**config.mk**
```make
export PLATFORM = asap7
export DESIGN_NAME = ip_reg_stack
export DESIGN_NICKNAME = d
export VERILOG_FILES = /design/src/rtl/ip_reg_stack.sv
export SDC_FILE = /design/constraint.sdc
export NUM_CORES = 1
export LEC_CHECK = 0
export ABC_CLOCK_PERIOD_IN_PS = 1259
export BUFFER_PORTS_ARGS = -buffer_cell BUFx4_ASAP7_75t_R
export CAP_MARGIN = 20
export CORE_ASPECT_RATIO = 0.5
export CORE_MARGIN = 1.2
export CORE_UTILIZATION = 46
export CORNER = WC
export CTS_CLUSTER_SIZE = 25
export DETAILED_ROUTE_END_ITERATION = 12
export HOLD_SLACK_MARGIN = 3.0
export PLACE_DENSITY = 0.73
export SLEW_MARGIN = 20
export SYNTH_ARGS = -nofsm -noshare
export SYNTH_HDL_FRONTEND = slang
export SYNTH_SLANG_ARGS = --single-unit
```
**constraint.sdc**
```tcl
# times in ps, capacitances in fF
create_clock -name clk -period 1259 [get_ports clk]
set_clock_uncertainty 15 [all_clocks]
set_input_delay 188.85 -clock clk [delete_from_list [all_inputs] [get_ports clk]]
set_output_delay 188.85 -clock clk [all_outputs]
set_load 10 [all_outputs]
```
**src/rtl/ip_reg_stack.sv**
```systemverilog
// Purpose: program-counter style register with increment, load and a LIFO return stack for call/ret.
// Latency: one cycle; every command updates Dout/depth/flags on the rising edge where it is sampled.
// Backpressure: none; call while full and ret while empty are absorbed and flagged in sticky errors.
module ip_reg_stack #(
    parameter int                 WIDTH     = 32,
    parameter int                 STEP      = 1,
    parameter int                 DEPTH     = 8,
    parameter logic [WIDTH-1:0]   RESET_VAL = '0
) (
    input  logic                       clk,
    input  logic                       reset,
    input  logic                       ld,
    input  logic                       inc,
    input  logic                       call,
    input  logic                       ret,
    input  logic                       clr_err,
    input  logic [WIDTH-1:0]           Din,
    output logic [WIDTH-1:0]           Dout,
    output logic [$clog2(DEPTH):0]     depth,
    output logic                       full,
    output logic                       empty,
    output logic                       wrap,
    output logic                       ovf_err,
    output logic                       unf_err
);

    localparam int AW = $clog2(DEPTH);
    localparam int DW = AW + 1;

    localparam logic [WIDTH:0]  STEP_X  = (WIDTH+1)'(STEP);
    localparam logic [DW-1:0]   ONE     = DW'(1);
    localparam logic [DW-1:0]   DEPTH_V = DW'(DEPTH);

    logic [WIDTH-1:0] dout_q,  dout_d;
    logic [DW-1:0]    depth_q, depth_d;
    logic             wrap_q,  wrap_d;
    logic             ovf_q,   ovf_d;
    logic             unf_q,   unf_d;

    // Stack storage is never reset; depth_q alone decides which entries are live.
    logic [WIDTH-1:0] stack_q [DEPTH];

    logic             push_en;
    logic [AW-1:0]    push_idx;
    logic [AW-1:0]    pop_idx;
    logic [DW-1:0]    depth_m1;
    logic [WIDTH:0]   sum;
    logic             full_w;
    logic             empty_w;

    // Status comes purely from the registered depth, so full/empty have no input-to-output path.
    always_comb begin
        full_w   = (depth_q == DEPTH_V);
        empty_w  = (depth_q == '0);
        depth_m1 = depth_q - ONE;
        push_idx = depth_q[AW-1:0];
        pop_idx  = depth_m1[AW-1:0];
        sum      = {1'b0, dout_q} + STEP_X;
    end

    // Command decode: call > ret > ld > inc > hold; error events override a same-cycle clr_err.
    always_comb begin
        dout_d  = dout_q;
        depth_d = depth_q;
        wrap_d  = 1'b0;
        ovf_d   = ovf_q;
        unf_d   = unf_q;
        push_en = 1'b0;

        if (clr_err) begin
            ovf_d = 1'b0;
            unf_d = 1'b0;
        end

        if (call) begin
            dout_d = Din;
            if (!full_w) begin
                push_en = 1'b1;
                depth_d = depth_q + ONE;
            end else begin
                ovf_d = 1'b1;
            end
        end else if (ret) begin
            if (!empty_w) begin
                dout_d  = stack_q[pop_idx];
                depth_d = depth_m1;
            end else begin
                unf_d = 1'b1;
            end
        end else if (ld) begin
            dout_d = Din;
        end else if (inc) begin
            dout_d = sum[WIDTH-1:0];
            wrap_d = sum[WIDTH];
        end
    end

    // Architectural state with asynchronous active-low reset.
    always_ff @(posedge clk or negedge reset) begin
        if (!reset) begin
            dout_q  <= RESET_VAL;
            depth_q <= '0;
            wrap_q  <= 1'b0;
            ovf_q   <= 1'b0;
            unf_q   <= 1'b0;
        end else begin
            dout_q  <= dout_d;
            depth_q <= depth_d;
            wrap_q  <= wrap_d;
            ovf_q   <= ovf_d;
            unf_q   <= unf_d;
        end
    end

    // Return-address write: the pushed value is the address following the current one.
    always_ff @(posedge clk) begin
        if (push_en) begin
            stack_q[push_idx] <= sum[WIDTH-1:0];
        end
    end

    assign Dout    = dout_q;
    assign depth   = depth_q;
    assign full    = full_w;
    assign empty   = empty_w;
    assign wrap    = wrap_q;
    assign ovf_err = ovf_q;
    assign unf_err = unf_q;

endmodule
```
# Word-level counts from Yosys, hierarchy flattened
# Memory sizes are Yosys's and may differ from the RTL's.
# Cells that the tools add are included.
[op_classes]
mux = 24
n_reduce_logical = 5
n_eq_ne = 4
n_addsub = 3
[op_table]
columns = ["operator", "n"]
rows = [
  ["32-bit 2-to-1 mux", 5],
  ["32-bit by 1-bit adder with 33-bit output (second input constant)", 1],
  ["4-bit 2-to-1 mux", 4],
  ["1-bit 2-to-1 mux", 15],
  ["4-bit by 1-bit adder with 4-bit output (second input constant)", 1],
  ["4-bit equality test (second input constant)", 1],
  ["4-bit logical NOT", 1],
  ["2-bit != test (second input constant)", 2],
  ["4-bit nonzero test", 1],
  ["4-bit by 1-bit subtractor with 4-bit output (second input constant)", 1],
  ["3-bit != test (second input constant)", 1],
  ["3-bit AND reduction", 1],
  ["2-bit AND reduction", 1],
  ["2-bit nonzero test", 1],
]
[word_totals]
inputBits = 39
reg_bits = 39
mem_count = 1
ram_bits = 256
wordCells = 42
out_inout_bits = 41
[mem_list]
columns = ["memory", "words", "width", "read_ports", "rd_clocked_by_memory_dff", "wr", "line", "source"]
rows = [
  ["stack_q", 8, 32, 1, 0, 1, "41", "logic [WIDTH-1:0] stack_q [DEPTH];"],
]

# Logic depth before layout (Yosys ltp)
# Gate-level depths: netlist (run 1).
[depth]
depth_word = 5
ltp_mapped = 9
depth_no_buf = 5

# Worst setup path after synthesis (run 1)
# OpenSTA, ideal clock, no wires.
[synth_path]
kind = "input port to flip-flop"
startpoint = "input port call"
endpoint = "register dout_q[15] (netlist: Dout[15])"
required_time_ps = 1209.1
setup_time_ps = 34.9
n_path_buf = 4
setup_slack_ps = 682.0
stages = 8
arrival_time_ps = 527.1
cell_sequence = "BUFx2 > NOR3x1 > AO32x1 > BUFx3 > BUFx4f > BUFx3 > NAND2x1 > OA31x2"
[synth_via]
elab_chain_len = 2
word_cells_on_any_way = 4
classes_between = "eq/ne: 1; mux: 1; reduce/logical: 2"
[synth_lines]
columns = ["element", "line", "source"]
rows = [
  ["start: declaration", "14", "input logic call,"],
  ["3-bit != test (no source line) / 4-bit nonzero test (equally long branches)", "-", ""],
  ["2-bit AND reduction (no source line)", "-", ""],
  ["end signal: assignment", "107", "dout_q <= dout_d;"],
  ["end: declaration", "34", "logic [WIDTH-1:0] dout_q, dout_d;"],
]
# Parallel ways exist; a longest one is shown, timed or not.
# A chain may end at the register's enable or synchronous reset.

# Final worst setup path (run 1)
[layout_path]
startpoint = "register depth_q[1] (netlist: depth[1])"
endpoint = "output port depth[1]"
[layout_lines]
columns = ["element", "line", "source"]
rows = [
  ["start: declaration", "35", "logic [DW-1:0] depth_q, depth_d;"],
  ["start signal: assignment", "108", "depth_q <= depth_d;"],
  ["end: declaration", "19", "output logic [$clog2(DEPTH):0] depth,"],
]
# No word-level cell between the ends.

==> flow_summary_export.csv, run 1 <==
group,metric,value,unit
drt,detail_route.vias_per_cell,8.32,
synthesis,commonest_cells_post_synth,"261 x NAND2x1, 256 x DFFHQNx1, 151 x AO21x1, 151 x INVx1, 151 x OA21x2",
drt,num_vias,16166,
cells_and_area,final_net_count,1831,
worst_setup_path,worst-setup-path-type,"reg -> out",
timing,timing.final.hold_violations,0,
drt,m2Wirelength,2.09,mm
clocking,ctsResizeCount,0,
cells_and_area,antenna-diode-count,0,
placement,numPlacedInstances,1909,
power_and_ir_drop,power_switching_share,37.5,%
floorplan,die_w,34.0,um
clocking,cts_max_level,1,
timing,post-route-min-period,822,ps
power_and_ir_drop,power_frac_clock,12.0,%
synthesis,synth.distinct_cells,41,
floorplan,floorplan.die_area,618,um^2
cells_and_area,flow.area_growth_from_synthesis,5.91,%
timing,finalHoldWorstSlack,80.5,ps
status,result_of_the_run,"finished clean",
power_and_ir_drop,reported_net_switching_power,0.498,mW
synthesis,library_cell_occupying_the_most_area_in_the_post_synthesis_netlist,"DFFHQNx1",
timing,report.final.slew_viol_count,0,
synthesis,yosysTopAreaCellShare,32.6,%
worst_setup_path,wp_data_required,1055,ps
worst_setup_path,crit_arrival,618,ps
worst_setup_path,critical_path.endpoint_type,"output pin",
global_routing,via_count_of_the_first_global_routing_pass,13941,
drt,top_sig_layer,"M6",
floorplan,design.portCount,80,
timing,final_min_period_over_clock_period,65.3,%
timing,setup_tns,0,ps
synthesis,number_of_synthesized_register_bits,295,
clocking,clock_tree.root_cell,"BUFx8",
timing,max_slew_margin,24.8,%
floorplan,placeableCoreArea,485,um^2
global_routing,gr-usage-all-layers,10.0,%
placement,globalplace.congestion,0.596,
synthesis,post_synthesis_async_set_or_reset_flop_share,13.2,%
global_routing,grt_max_degree,98,
drt,post_route_drc,0,
timing,worst_pin_slew,241,ps
power_and_ir_drop,p_leak,2650,nW
global_routing,grt_pass1_wl,7.89,mm
drt,wirelength,5.26,mm
timing,achievable-frequency,1220,MHz
synthesis,post_synth_inst_count,1770,
placement,io_buffer_count,79,
synthesis,syn-cell-area,229,um^2
power_and_ir_drop,power_per_cell_area,5460,nW/um^2
hold_path,min_delay_path_depth,2,
floorplan,initial_utilization,47.3,%
clocking,cts.repair_timing.setup_buffer_count,0,
cells_and_area,final_layout_size_suffix_gt1_share,35.6,%
power_and_ir_drop,intPower,0.825,mW
synthesis,most_frequent_cell_after_synthesis,"NAND2x1",
power_and_ir_drop,seq_power_share,36.4,%
worst_setup_path,worst_setup_path_start_kind,"flop",
clocking,cts.sinks,295,
clocking,clk_latency,124,ps
power_and_ir_drop,combinationalPowerShare,51.6,%
cells_and_area,instances_no_fill,1943,
synthesis,synth_flop_cell,"DFFHQNx1",
global_routing,grt.overflow.total,0,
drt,m3RoutedLength,2.42,mm
timing,setup_viol,0,
power_and_ir_drop,vdd.ir_drop.worst,2.22,mV
power_and_ir_drop,post_layout_total_power,1.33,mW
clocking,numCtsBuffers,16,
clocking,clk_path_buf_depth,3,
placement,dp.final_hpwl,3.35,mm
clocking,cts-hold-fix-buffers,0,
synthesis,synth.top_cells.by_area,"DFFHQNx1 33%, NAND2x1 10%, OA21x2 6.7%",
timing,rsz0062_at_grt,"no",
clocking,clkSlewWorstSetupHoldPaths,27,ps
flow_run,drv_cap,0,
worst_setup_path,crit_fanout,36,
cells_and_area,post-route-util,50.1,%
drt,post_drt_wl_per_cell,2.71,um
cells_and_area,fillerInstances,2370,
worst_setup_path,rr_worst_depth,6,
synthesis,synthesized_area_divided_by_synthesized_cell_count,0.130,um^2
floorplan,num_rows,57,
drt,drtAntennaViolNets,0,
floorplan,die_height,18.2,um
drt,first_iter_violations,482,
clocking,cts_tree,"done",
drt,first_pass_iters,5,
synthesis,synth-seq-area-share,39.0,%
drt,m4_wirelength,610,um
synthesis,synth-warning-count,1,
hold_path,timing.hold.worst.class,"reg -> reg",
==> per-layer routing <==
metal | up-vias | track usage (%)
M1 | 6016 | -
M5 | 2 | 1.40
M3 | 1067 | 19.9
M7 | - | 0
M2 | 8950 | 25.8
M4 | 131 | 1.68
M6 | 0 | 0
==> cells in the final DEF (no fill, tap or decap), types with 6 or more instances in the layout <==
cell,netlist,final
XNOR2x2,20,20
OA22x2,7,7
INVx1,151,149
BUFx3,19,6
BUFx2,124,19
OA31x2,19,19
NOR3x1,7,7
AO21x1,151,151
AOI21x1,13,13
AOI211x1,7,7
AO22x1,12,12
BUFx16f,0,18
NAND2x1,261,261
OR2x2,9,9
TIEHIx1,1,39
OR4x1,16,16
AO221x1,6,6
NOR2x1,57,57
AO211x2,13,13
AND2x2,126,126
OR3x1,87,87
AO32x1,18,17
OA21x2,151,151
AO31x2,16,16
AND3x1,19,19
DFFASRHQNx1,39,39
DFFHQNx1,256,256
BUFx4,0,81
OA211x2,125,125
AOI221x1,6,6
==> state kept, by name, indices dropped and copies added, names as in the netlist <==
register  flops
Dout         32
unf_err       1
wrap          1
depth         4
stack_q     256
ovf_err       1
==> worst paths after layout <==
check	start	end	slack [ps]
min in group asynchronous	reset	Dout[1]	85
max reg2reg	depth[1]	stack_q[6][5]	442
max	depth[1]	depth[1]	437
min reg2reg	stack_q[3][27]	stack_q[3][27]	80
min	stack_q[3][27]	stack_q[3][27]	80
max in group asynchronous	reset	Dout[17]	1095
==> layout make-up <==
cell class	instances	area [um^2]	share of cell area [%]
clock buffers	24	6.40	2.64
clock inverters	2	0.146	0.0600
inverters	152	6.71	2.76
multi-input cells	1174	122	50.2
flip-flops and latches	295	89.4	36.8
well taps	143	4.17	1.72
tie cells	39	1.71	0.702
repair buffers	114	12.5	5.15
==> power by group through the flow <==
stage / registers, mW / logic [mW] / clock network, mW
finish: 0.482 / 0.684 / 0.159
CTS: 0.482 / 0.670 / 0.159
detailed placement: 0.489 / 0.667 / 0
global route: 0.489 / 0.714 / 0.165
floorplan: 0.472 / 0.595 / 0
global placement: 0.489 / 0.664 / 0
==> per-stage QoR <==
step	area, um^2	setup WS (ps)
2_1_floorplan	231	682
3_3_place_gp	234	396
3_5_place_dp	234	384
4_1_cts	241	437
5_1_grt	243	409
6_report	243	437
==> critical path, stage by stage, from the launching register on <==
cell         delay, ps
DFFASRHQNx1        127
BUFx2              120
INVx2              135
BUFx4              102
==> cell families after synthesis <==
logic type | synth area share, %
buffers and inverters | 7.87
AND/OR/NAND/NOR | 23.4
flip-flops | 39.0
other | 0.0191
AO/OA/AOI/OAI | 28.3
XOR/XNOR | 1.47
No activity file was read; power rests on OpenSTA's default activity.
==> run 2, diff against run 1 <==
Settings changed: ABC_CLOCK_PERIOD_IN_PS 1259 to 735, PLACE_DENSITY 0.73 to 0.75.
Clock period 1259 ps to 735 ps, I/O delays scaled along.
==> flow_summary_export.csv, run 2 (synthesis gave the netlist of run 1 again) <==
group,metric,value,unit
drt,num_vias,16429,
timing,worst_pin_slew,228,ps
power_and_ir_drop,power_per_cell_area,9290,nW/um^2
drt,wirelength,5.35,mm
cells_and_area,fillerInstances,2369,
clocking,clk_latency,124,ps
clocking,cts.repair_timing.setup_buffer_count,0,
placement,dp.final_hpwl,3.35,mm
timing,setup_tns,0,ps
clocking,cts-hold-fix-buffers,0,
cells_and_area,largest_reg_flops,256,
hold_path,timing.hold.worst.class,"in -> async",
placement,io_buffer_count,79,
cells_and_area,instances_no_fill,1959,
timing,final_min_period_over_clock_period,85.6,%
timing,report.final.slew_viol_count,0,
floorplan,initial_utilization,47.3,%
clocking,numCtsBuffers,16,
global_routing,grt_max_degree,102,
timing,timing.final.hold_violations,0,
floorplan,num_rows,57,
clocking,clk_path_buf_depth,3,
worst_setup_path,worstSetupStartpoint,"depth[0]",
drt,post_route_drc,0,
flow_run,drv_cap,0,
floorplan,placeableCoreArea,485,um^2
clocking,clkSlewWorstSetupHoldPaths,27,ps
timing,setup_viol,0,
cells_and_area,multi_input_area,122,um^2
cells_and_area,layout.cells.most_common,"NAND2x1",
cells_and_area,max_flop_register,"stack_q",
cells_and_area,flow.area_growth_from_synthesis,6.44,%
clocking,cts_max_level,1,
cells_and_area,final_layout_size_suffix_gt1_share,36.2,%
cells_and_area,antenna-diode-count,0,
power_and_ir_drop,seq_power_share,36.4,%
floorplan,die_height,18.2,um
cells_and_area,final-seq-area,89.4,um^2
clocking,cts_tree,"done",
drt,detail_route.vias_per_cell,8.39,
power_and_ir_drop,combinationalPowerShare,51.9,%
global_routing,via_count_of_the_first_global_routing_pass,13960,
cells_and_area,most-common-layout-cells,"261 x NAND2x1, 256 x DFFHQNx1, 151 x AO21x1, 151 x OA21x2, 149 x INVx1",
floorplan,design.portCount,80,
timing,achievable-frequency,1590,MHz
worst_setup_path,crit_arrival,504,ps
status,result_of_the_run,"finished clean",
placement,numPlacedInstances,1925,
worst_setup_path,crit_fanout,45,
worst_setup_path,regToRegSetupSlack,120,ps
worst_setup_path,worst-setup-path-type,"reg -> out",
drt,drtAntennaViolNets,0,
global_routing,grt.overflow.total,0,
power_and_ir_drop,vdd.ir_drop.worst,4.43,mV
worst_setup_path,r2r_start,"Dout[4]",
clocking,ctsResizeCount,0,
power_and_ir_drop,p_leak,2670,nW
timing,post-route-min-period,629,ps
worst_setup_path,worst_setup_path_start_kind,"flop",
power_and_ir_drop,power_frac_clock,11.7,%
global_routing,grt_pass1_wl,7.95,mm
power_and_ir_drop,intPower,1.41,mW
floorplan,floorplan.die_area,618,um^2
drt,first_iter_violations,356,
clocking,clock_tree.root_cell,"BUFx8",
drt,post_drt_wl_per_cell,2.73,um
drt,first_pass_iters,4,
global_routing,gr-usage-all-layers,10.1,%
timing,rsz0062_at_grt,"no",
power_and_ir_drop,reported_net_switching_power,0.851,mW
placement,globalplace.congestion,0.585,
cells_and_area,final_net_count,1845,
worst_setup_path,critical_path.endpoint_type,"output pin",
floorplan,die_w,34.0,um
clocking,cts.sinks,295,
power_and_ir_drop,power_switching_share,37.6,%
timing,max_slew_margin,28.7,%
worst_setup_path,wp_data_required,610,ps
[run 2: cell types whose count changed in the layout (fill, tap and decap cells not counted), sizes merged]
cell,delta
INV,-1
BUF,+17
[run 2: cell type report]
class | count | share of cell area (%)
multi-input combinational | 1174 | 49.9
sequential | 295 | 36.6
timing repair buffer | 128 | 5.66
inverter | 152 | 2.75
clock buffer | 27 | 2.59
tap | 143 | 1.71
tie | 39 | 0.699
clock inverter | 1 | 0.0418
[run 2: routing by layer]
layer | part of all wire (%) | routed length [um] | vias up | global-route usage (%)
M1 | - | - | 6046 | -
M2 | 38 | 2050 | 8991 | 25.3
M3 | 47 | 2490 | 1241 | 20.2
M4 | 13 | 682 | 151 | 2.39
M5 | 2.4 | 126 | 0 | 1.27
M6 | 0 | 0 | 0 | 0
M7 | 0 | 0 | - | 0
[run 2: worst paths after layout]
| path | to | cells past startpoint |
|---|---|---|
| hold reg to reg | stack_q[7][27] | 2 |
| min in group clk | unf_err | 3 |
| max in group asynchronous | Dout[19] | 1 |
| hold / removal | Dout[1] | 1 |
| setup / recovery | full | 3 |
| setup reg to reg | stack_q[3][19] | 5 |
[run 2: power groups by stage]
stage / clock [mW] / sequential, mW / combinational, mW
global route: 0.277 / 0.836 / 1.22
CTS: 0.266 / 0.825 / 1.15
detailed placement: 0 / 0.836 / 1.15
finish: 0.265 / 0.826 / 1.18
global placement: 0 / 0.835 / 1.14
floorplan: 0 / 0.808 / 1.02
[run 2: through the flow]
step / hold slack (ps) / utilization [%] / cell area, um^2 / total power, mW / worst slack (ps)
finish: 4.76 / 50.4 / 244 / 2.27 / 106
detailed placement: 80.4 / 48.7 / 236 / 1.98 / 141
global placement: 80.3 / 48.6 / 235 / 1.97 / 150
CTS: 4.58 / 50.0 / 242 / 2.24 / 106
global route: 3.71 / 50.4 / 244 / 2.34 / 87.8
floorplan: 67.0 / - / 231 / 1.83 / 217
[run 2: critical path, stage by stage (launching register included)]
cell and delay (ps):
DFFASRHQNx1 119, BUFx3 108, AND4x1 87, BUFx4 64
==> run 3, diff against run 2 <==
--- a/config.mk
+++ b/config.mk
@@ -7,5 +7,4 @@
 export LEC_CHECK = 0
 export ABC_CLOCK_PERIOD_IN_PS = 735
-export BUFFER_PORTS_ARGS = -buffer_cell BUFx4_ASAP7_75t_R
 export CAP_MARGIN = 20
 export CORE_ASPECT_RATIO = 0.5
@@ -15,6 +14,7 @@
 export CTS_CLUSTER_SIZE = 25
 export DETAILED_ROUTE_END_ITERATION = 12
+export DONT_BUFFER_PORTS = 1
 export HOLD_SLACK_MARGIN = 3.0
-export PLACE_DENSITY = 0.75
+export PLACE_DENSITY = 0.74
 export SLEW_MARGIN = 20
 export SYNTH_ARGS = -nofsm -noshare
==> constraint.sdc (replaced) <==
# times in ps, capacitances in fF
create_clock -name clk -period 735 [get_ports clk]
set_clock_uncertainty 15 [all_clocks]
set_input_delay 36.75 -clock clk [delete_from_list [all_inputs] [get_ports clk]]
set_output_delay 36.75 -clock clk [all_outputs]
set_load 10 [all_outputs]
==> flow_summary_export.csv, run 3 (synthesis gave the netlist of run 1 again) <==
group,metric,value,unit
status,result_of_the_run,"finished clean",
global_routing,via_count_of_the_first_global_routing_pass,14087,
worst_setup_path,critPathBufInv,4,
clocking,clkSlewWorstSetupHoldPaths,25,ps
global_routing,grt.overflow.total,0,
timing,max_slew_margin,25.6,%
worst_setup_path,crit_path_cell_trace,"AND4x1 -> AO32x2 -> BUFx3 -> AOI21x1 -> BUFx2 -> OA31x2 -> BUFx2 -> AOI221x1 -> BUFx2",
worst_setup_path,critical_path.endpoint_type,"flop",
floorplan,die_height,18.2,um
clocking,numCtsBuffers,17,
worst_setup_path,wp_data_required,814,ps
floorplan,initial_utilization,47.3,%
placement,globalplace.congestion,0.596,
timing,setup_tns,0,ps
flow_run,drv_cap,0,
power_and_ir_drop,power_per_cell_area,9210,nW/um^2
worst_setup_path,cp_slowest_stage_delay,146,ps
worst_setup_path,crit_fanout,24,
hold_path,hold_path.startpoint,"Din[16]",
worst_setup_path,r2r_start,"depth[1]",
global_routing,grt_max_degree,69,
timing,rsz0062_at_grt,"no",
worst_setup_path,worst-setup-path-type,"reg -> reg",
global_routing,grt_pass1_wl,7.91,mm
worst_setup_path,path_delay_family,"buffers and inverters",
global_routing,grt-busiest-layer,"M2",
clocking,clock_tree.root_cell,"BUFx8",
global_routing,gr-usage-all-layers,10.0,%
cells_and_area,antenna-diode-count,0,
cells_and_area,final_net_count,1882,
worst_setup_path,regToRegSetupSlack,70,ps
cells_and_area,max_flop_register,"stack_q",
floorplan,num_rows,57,
drt,post_drt_wl_per_cell,2.66,um
drt,post_route_drc,0,
drt,drtAntennaViolNets,0,
hold_path,hold-path-endpoint,"Dout[16]",
global_routing,grt_use_m3,20.1,%
clocking,cts.sinks,295,
timing,report.final.slew_viol_count,0,
cells_and_area,final_layout_size_suffix_gt1_share,37.4,%
floorplan,design.portCount,80,
drt,first_iter_violations,420,
drt,wirelength,5.30,mm
cells_and_area,largest_reg_flops,256,
cells_and_area,flow.area_growth_from_synthesis,6.47,%
floorplan,die_w,34.0,um
placement,io_buffer_count,0,
global_routing,grt.m4_usage,2.17,%
hold_path,min_delay_path_depth,5,
worst_setup_path,slowest_stage,"DFFASRHQNx1",
clocking,cts_tree,"done",
worst_setup_path,crit_arrival,743,ps
timing,setup_viol,0,
timing,timing.final.hold_violations,0,
cells_and_area,post-route-util,50.4,%
worst_setup_path,rr_worst_depth,9,
timing,final_min_period_over_clock_period,90.4,%
clocking,clk_latency,125,ps
power_and_ir_drop,vdd.ir_drop.worst,3.64,mV
worst_setup_path,rr_endpoint,"Dout[30]",
global_routing,global_route.usage.m2,24.0,%
cells_and_area,layout.cells.most_common,"NAND2x1",
power_and_ir_drop,p_leak,2640,nW
drt,detail_route.vias_per_cell,8.31,
drt,first_pass_iters,4,
worst_setup_path,worst_setup_path_start_kind,"flop",
worst_setup_path,worst_path_most_repeated_cell,"BUFx2",
clocking,cts_max_level,1,
drt,num_vias,16574,
floorplan,floorplan.die_area,618,um^2
cells_and_area,most-common-layout-cells,"261 x NAND2x1, 256 x DFFHQNx1, 151 x AO21x1, 151 x OA21x2, 150 x INVx1",
hold_path,timing.hold.worst.class,"in -> reg",
timing,worst_pin_slew,238,ps
clocking,clk_path_buf_depth,3,
timing,post-route-min-period,665,ps
placement,dp.final_hpwl,3.35,mm
timing,achievable-frequency,1500,MHz
floorplan,placeableCoreArea,485,um^2
-- run 3: cell count changes in the layout (fill, tap and decap cells not counted), moves of 2 or more --
cell     before  now
BUFx16f      16   14
BUFx5         3    6
BUFx6f        8   12
BUFx4        79    0
BUFx2        31  141
BUFx24        3    1
-- run 3: worst max path at each step --
stage / endpoint / slack [ps] / cells past startpoint / from
finish: Dout[30] / 70 / 9 / depth[1]
global route: Dout[30] / 58 / 9 / depth[1]
global placement: stack_q[1][1] / 149 / 7 / depth[1]
detailed placement: stack_q[7][19] / 142 / 5 / Dout[4]
floorplan: Dout[19] / 217 / 8 / Dout[4]
CTS: Dout[30] / 94 / 9 / depth[1]
-- run 3: area by class of cell --
cell class	instances	area, um^2
clock buffer	25	6.24
clock inverter	3	0.714
fill	2350	240
inverter	152	6.72
multi-input combinational	1174	122
sequential	295	89.4
tap	143	4.17
tie	39	1.71
timing repair buffer	164	13.3
-- run 3: per-stage QoR --
step	setup slack (ps)	instances	cell area [um^2]	hold slack [ps]	total power, mW
final	70.3	1995	244	5.97	2.25
after global routing	58.1	1995	244	3.04	2.32
after CTS	94.2	1990	243	3.52	2.23
after detailed placement	142	1849	228	-5.47	1.94
after global placement	149	1847	228	-5.24	1.93
after floorplan	217	1808	231	-6.50	1.83
-- run 3: per-layer routing --
layer / up-vias / wire length, um
M2: 9028 / 1940
M7: - / 0
M1: 6119 / -
M6: 0 / 13
M3: 1233 / 2500
M5: 6 / 228
M4: 188 / 614
-- run 3: power by group --
| group | leakage (nW) | internal [mW] | total, mW | switching (mW) |
|---|---|---|---|---|
| Clock | 137 | 0.140 | 0.270 | 0.130 |
| Combinational | 1610 | 0.562 | 1.15 | 0.587 |
| Sequential | 892 | 0.692 | 0.827 | 0.134 |
| Total | 2640 | 1.39 | 2.25 | 0.851 |
-- run 3: repair_timing --
action,CTS,global route
setup buffers,0,0
endpoints found under the hold margin,88,1
hold buffers,113,1
-- run 3: worst reg2reg max path, stage delays in order, from the launching register on --
cell	delay [ps]
DFFASRHQNx1	146
AND4x1	75
AO32x2	98
BUFx3	102
AOI21x1	35
BUFx2	39
OA31x2	41
BUFx2	31
AOI221x1	23
BUFx2	33
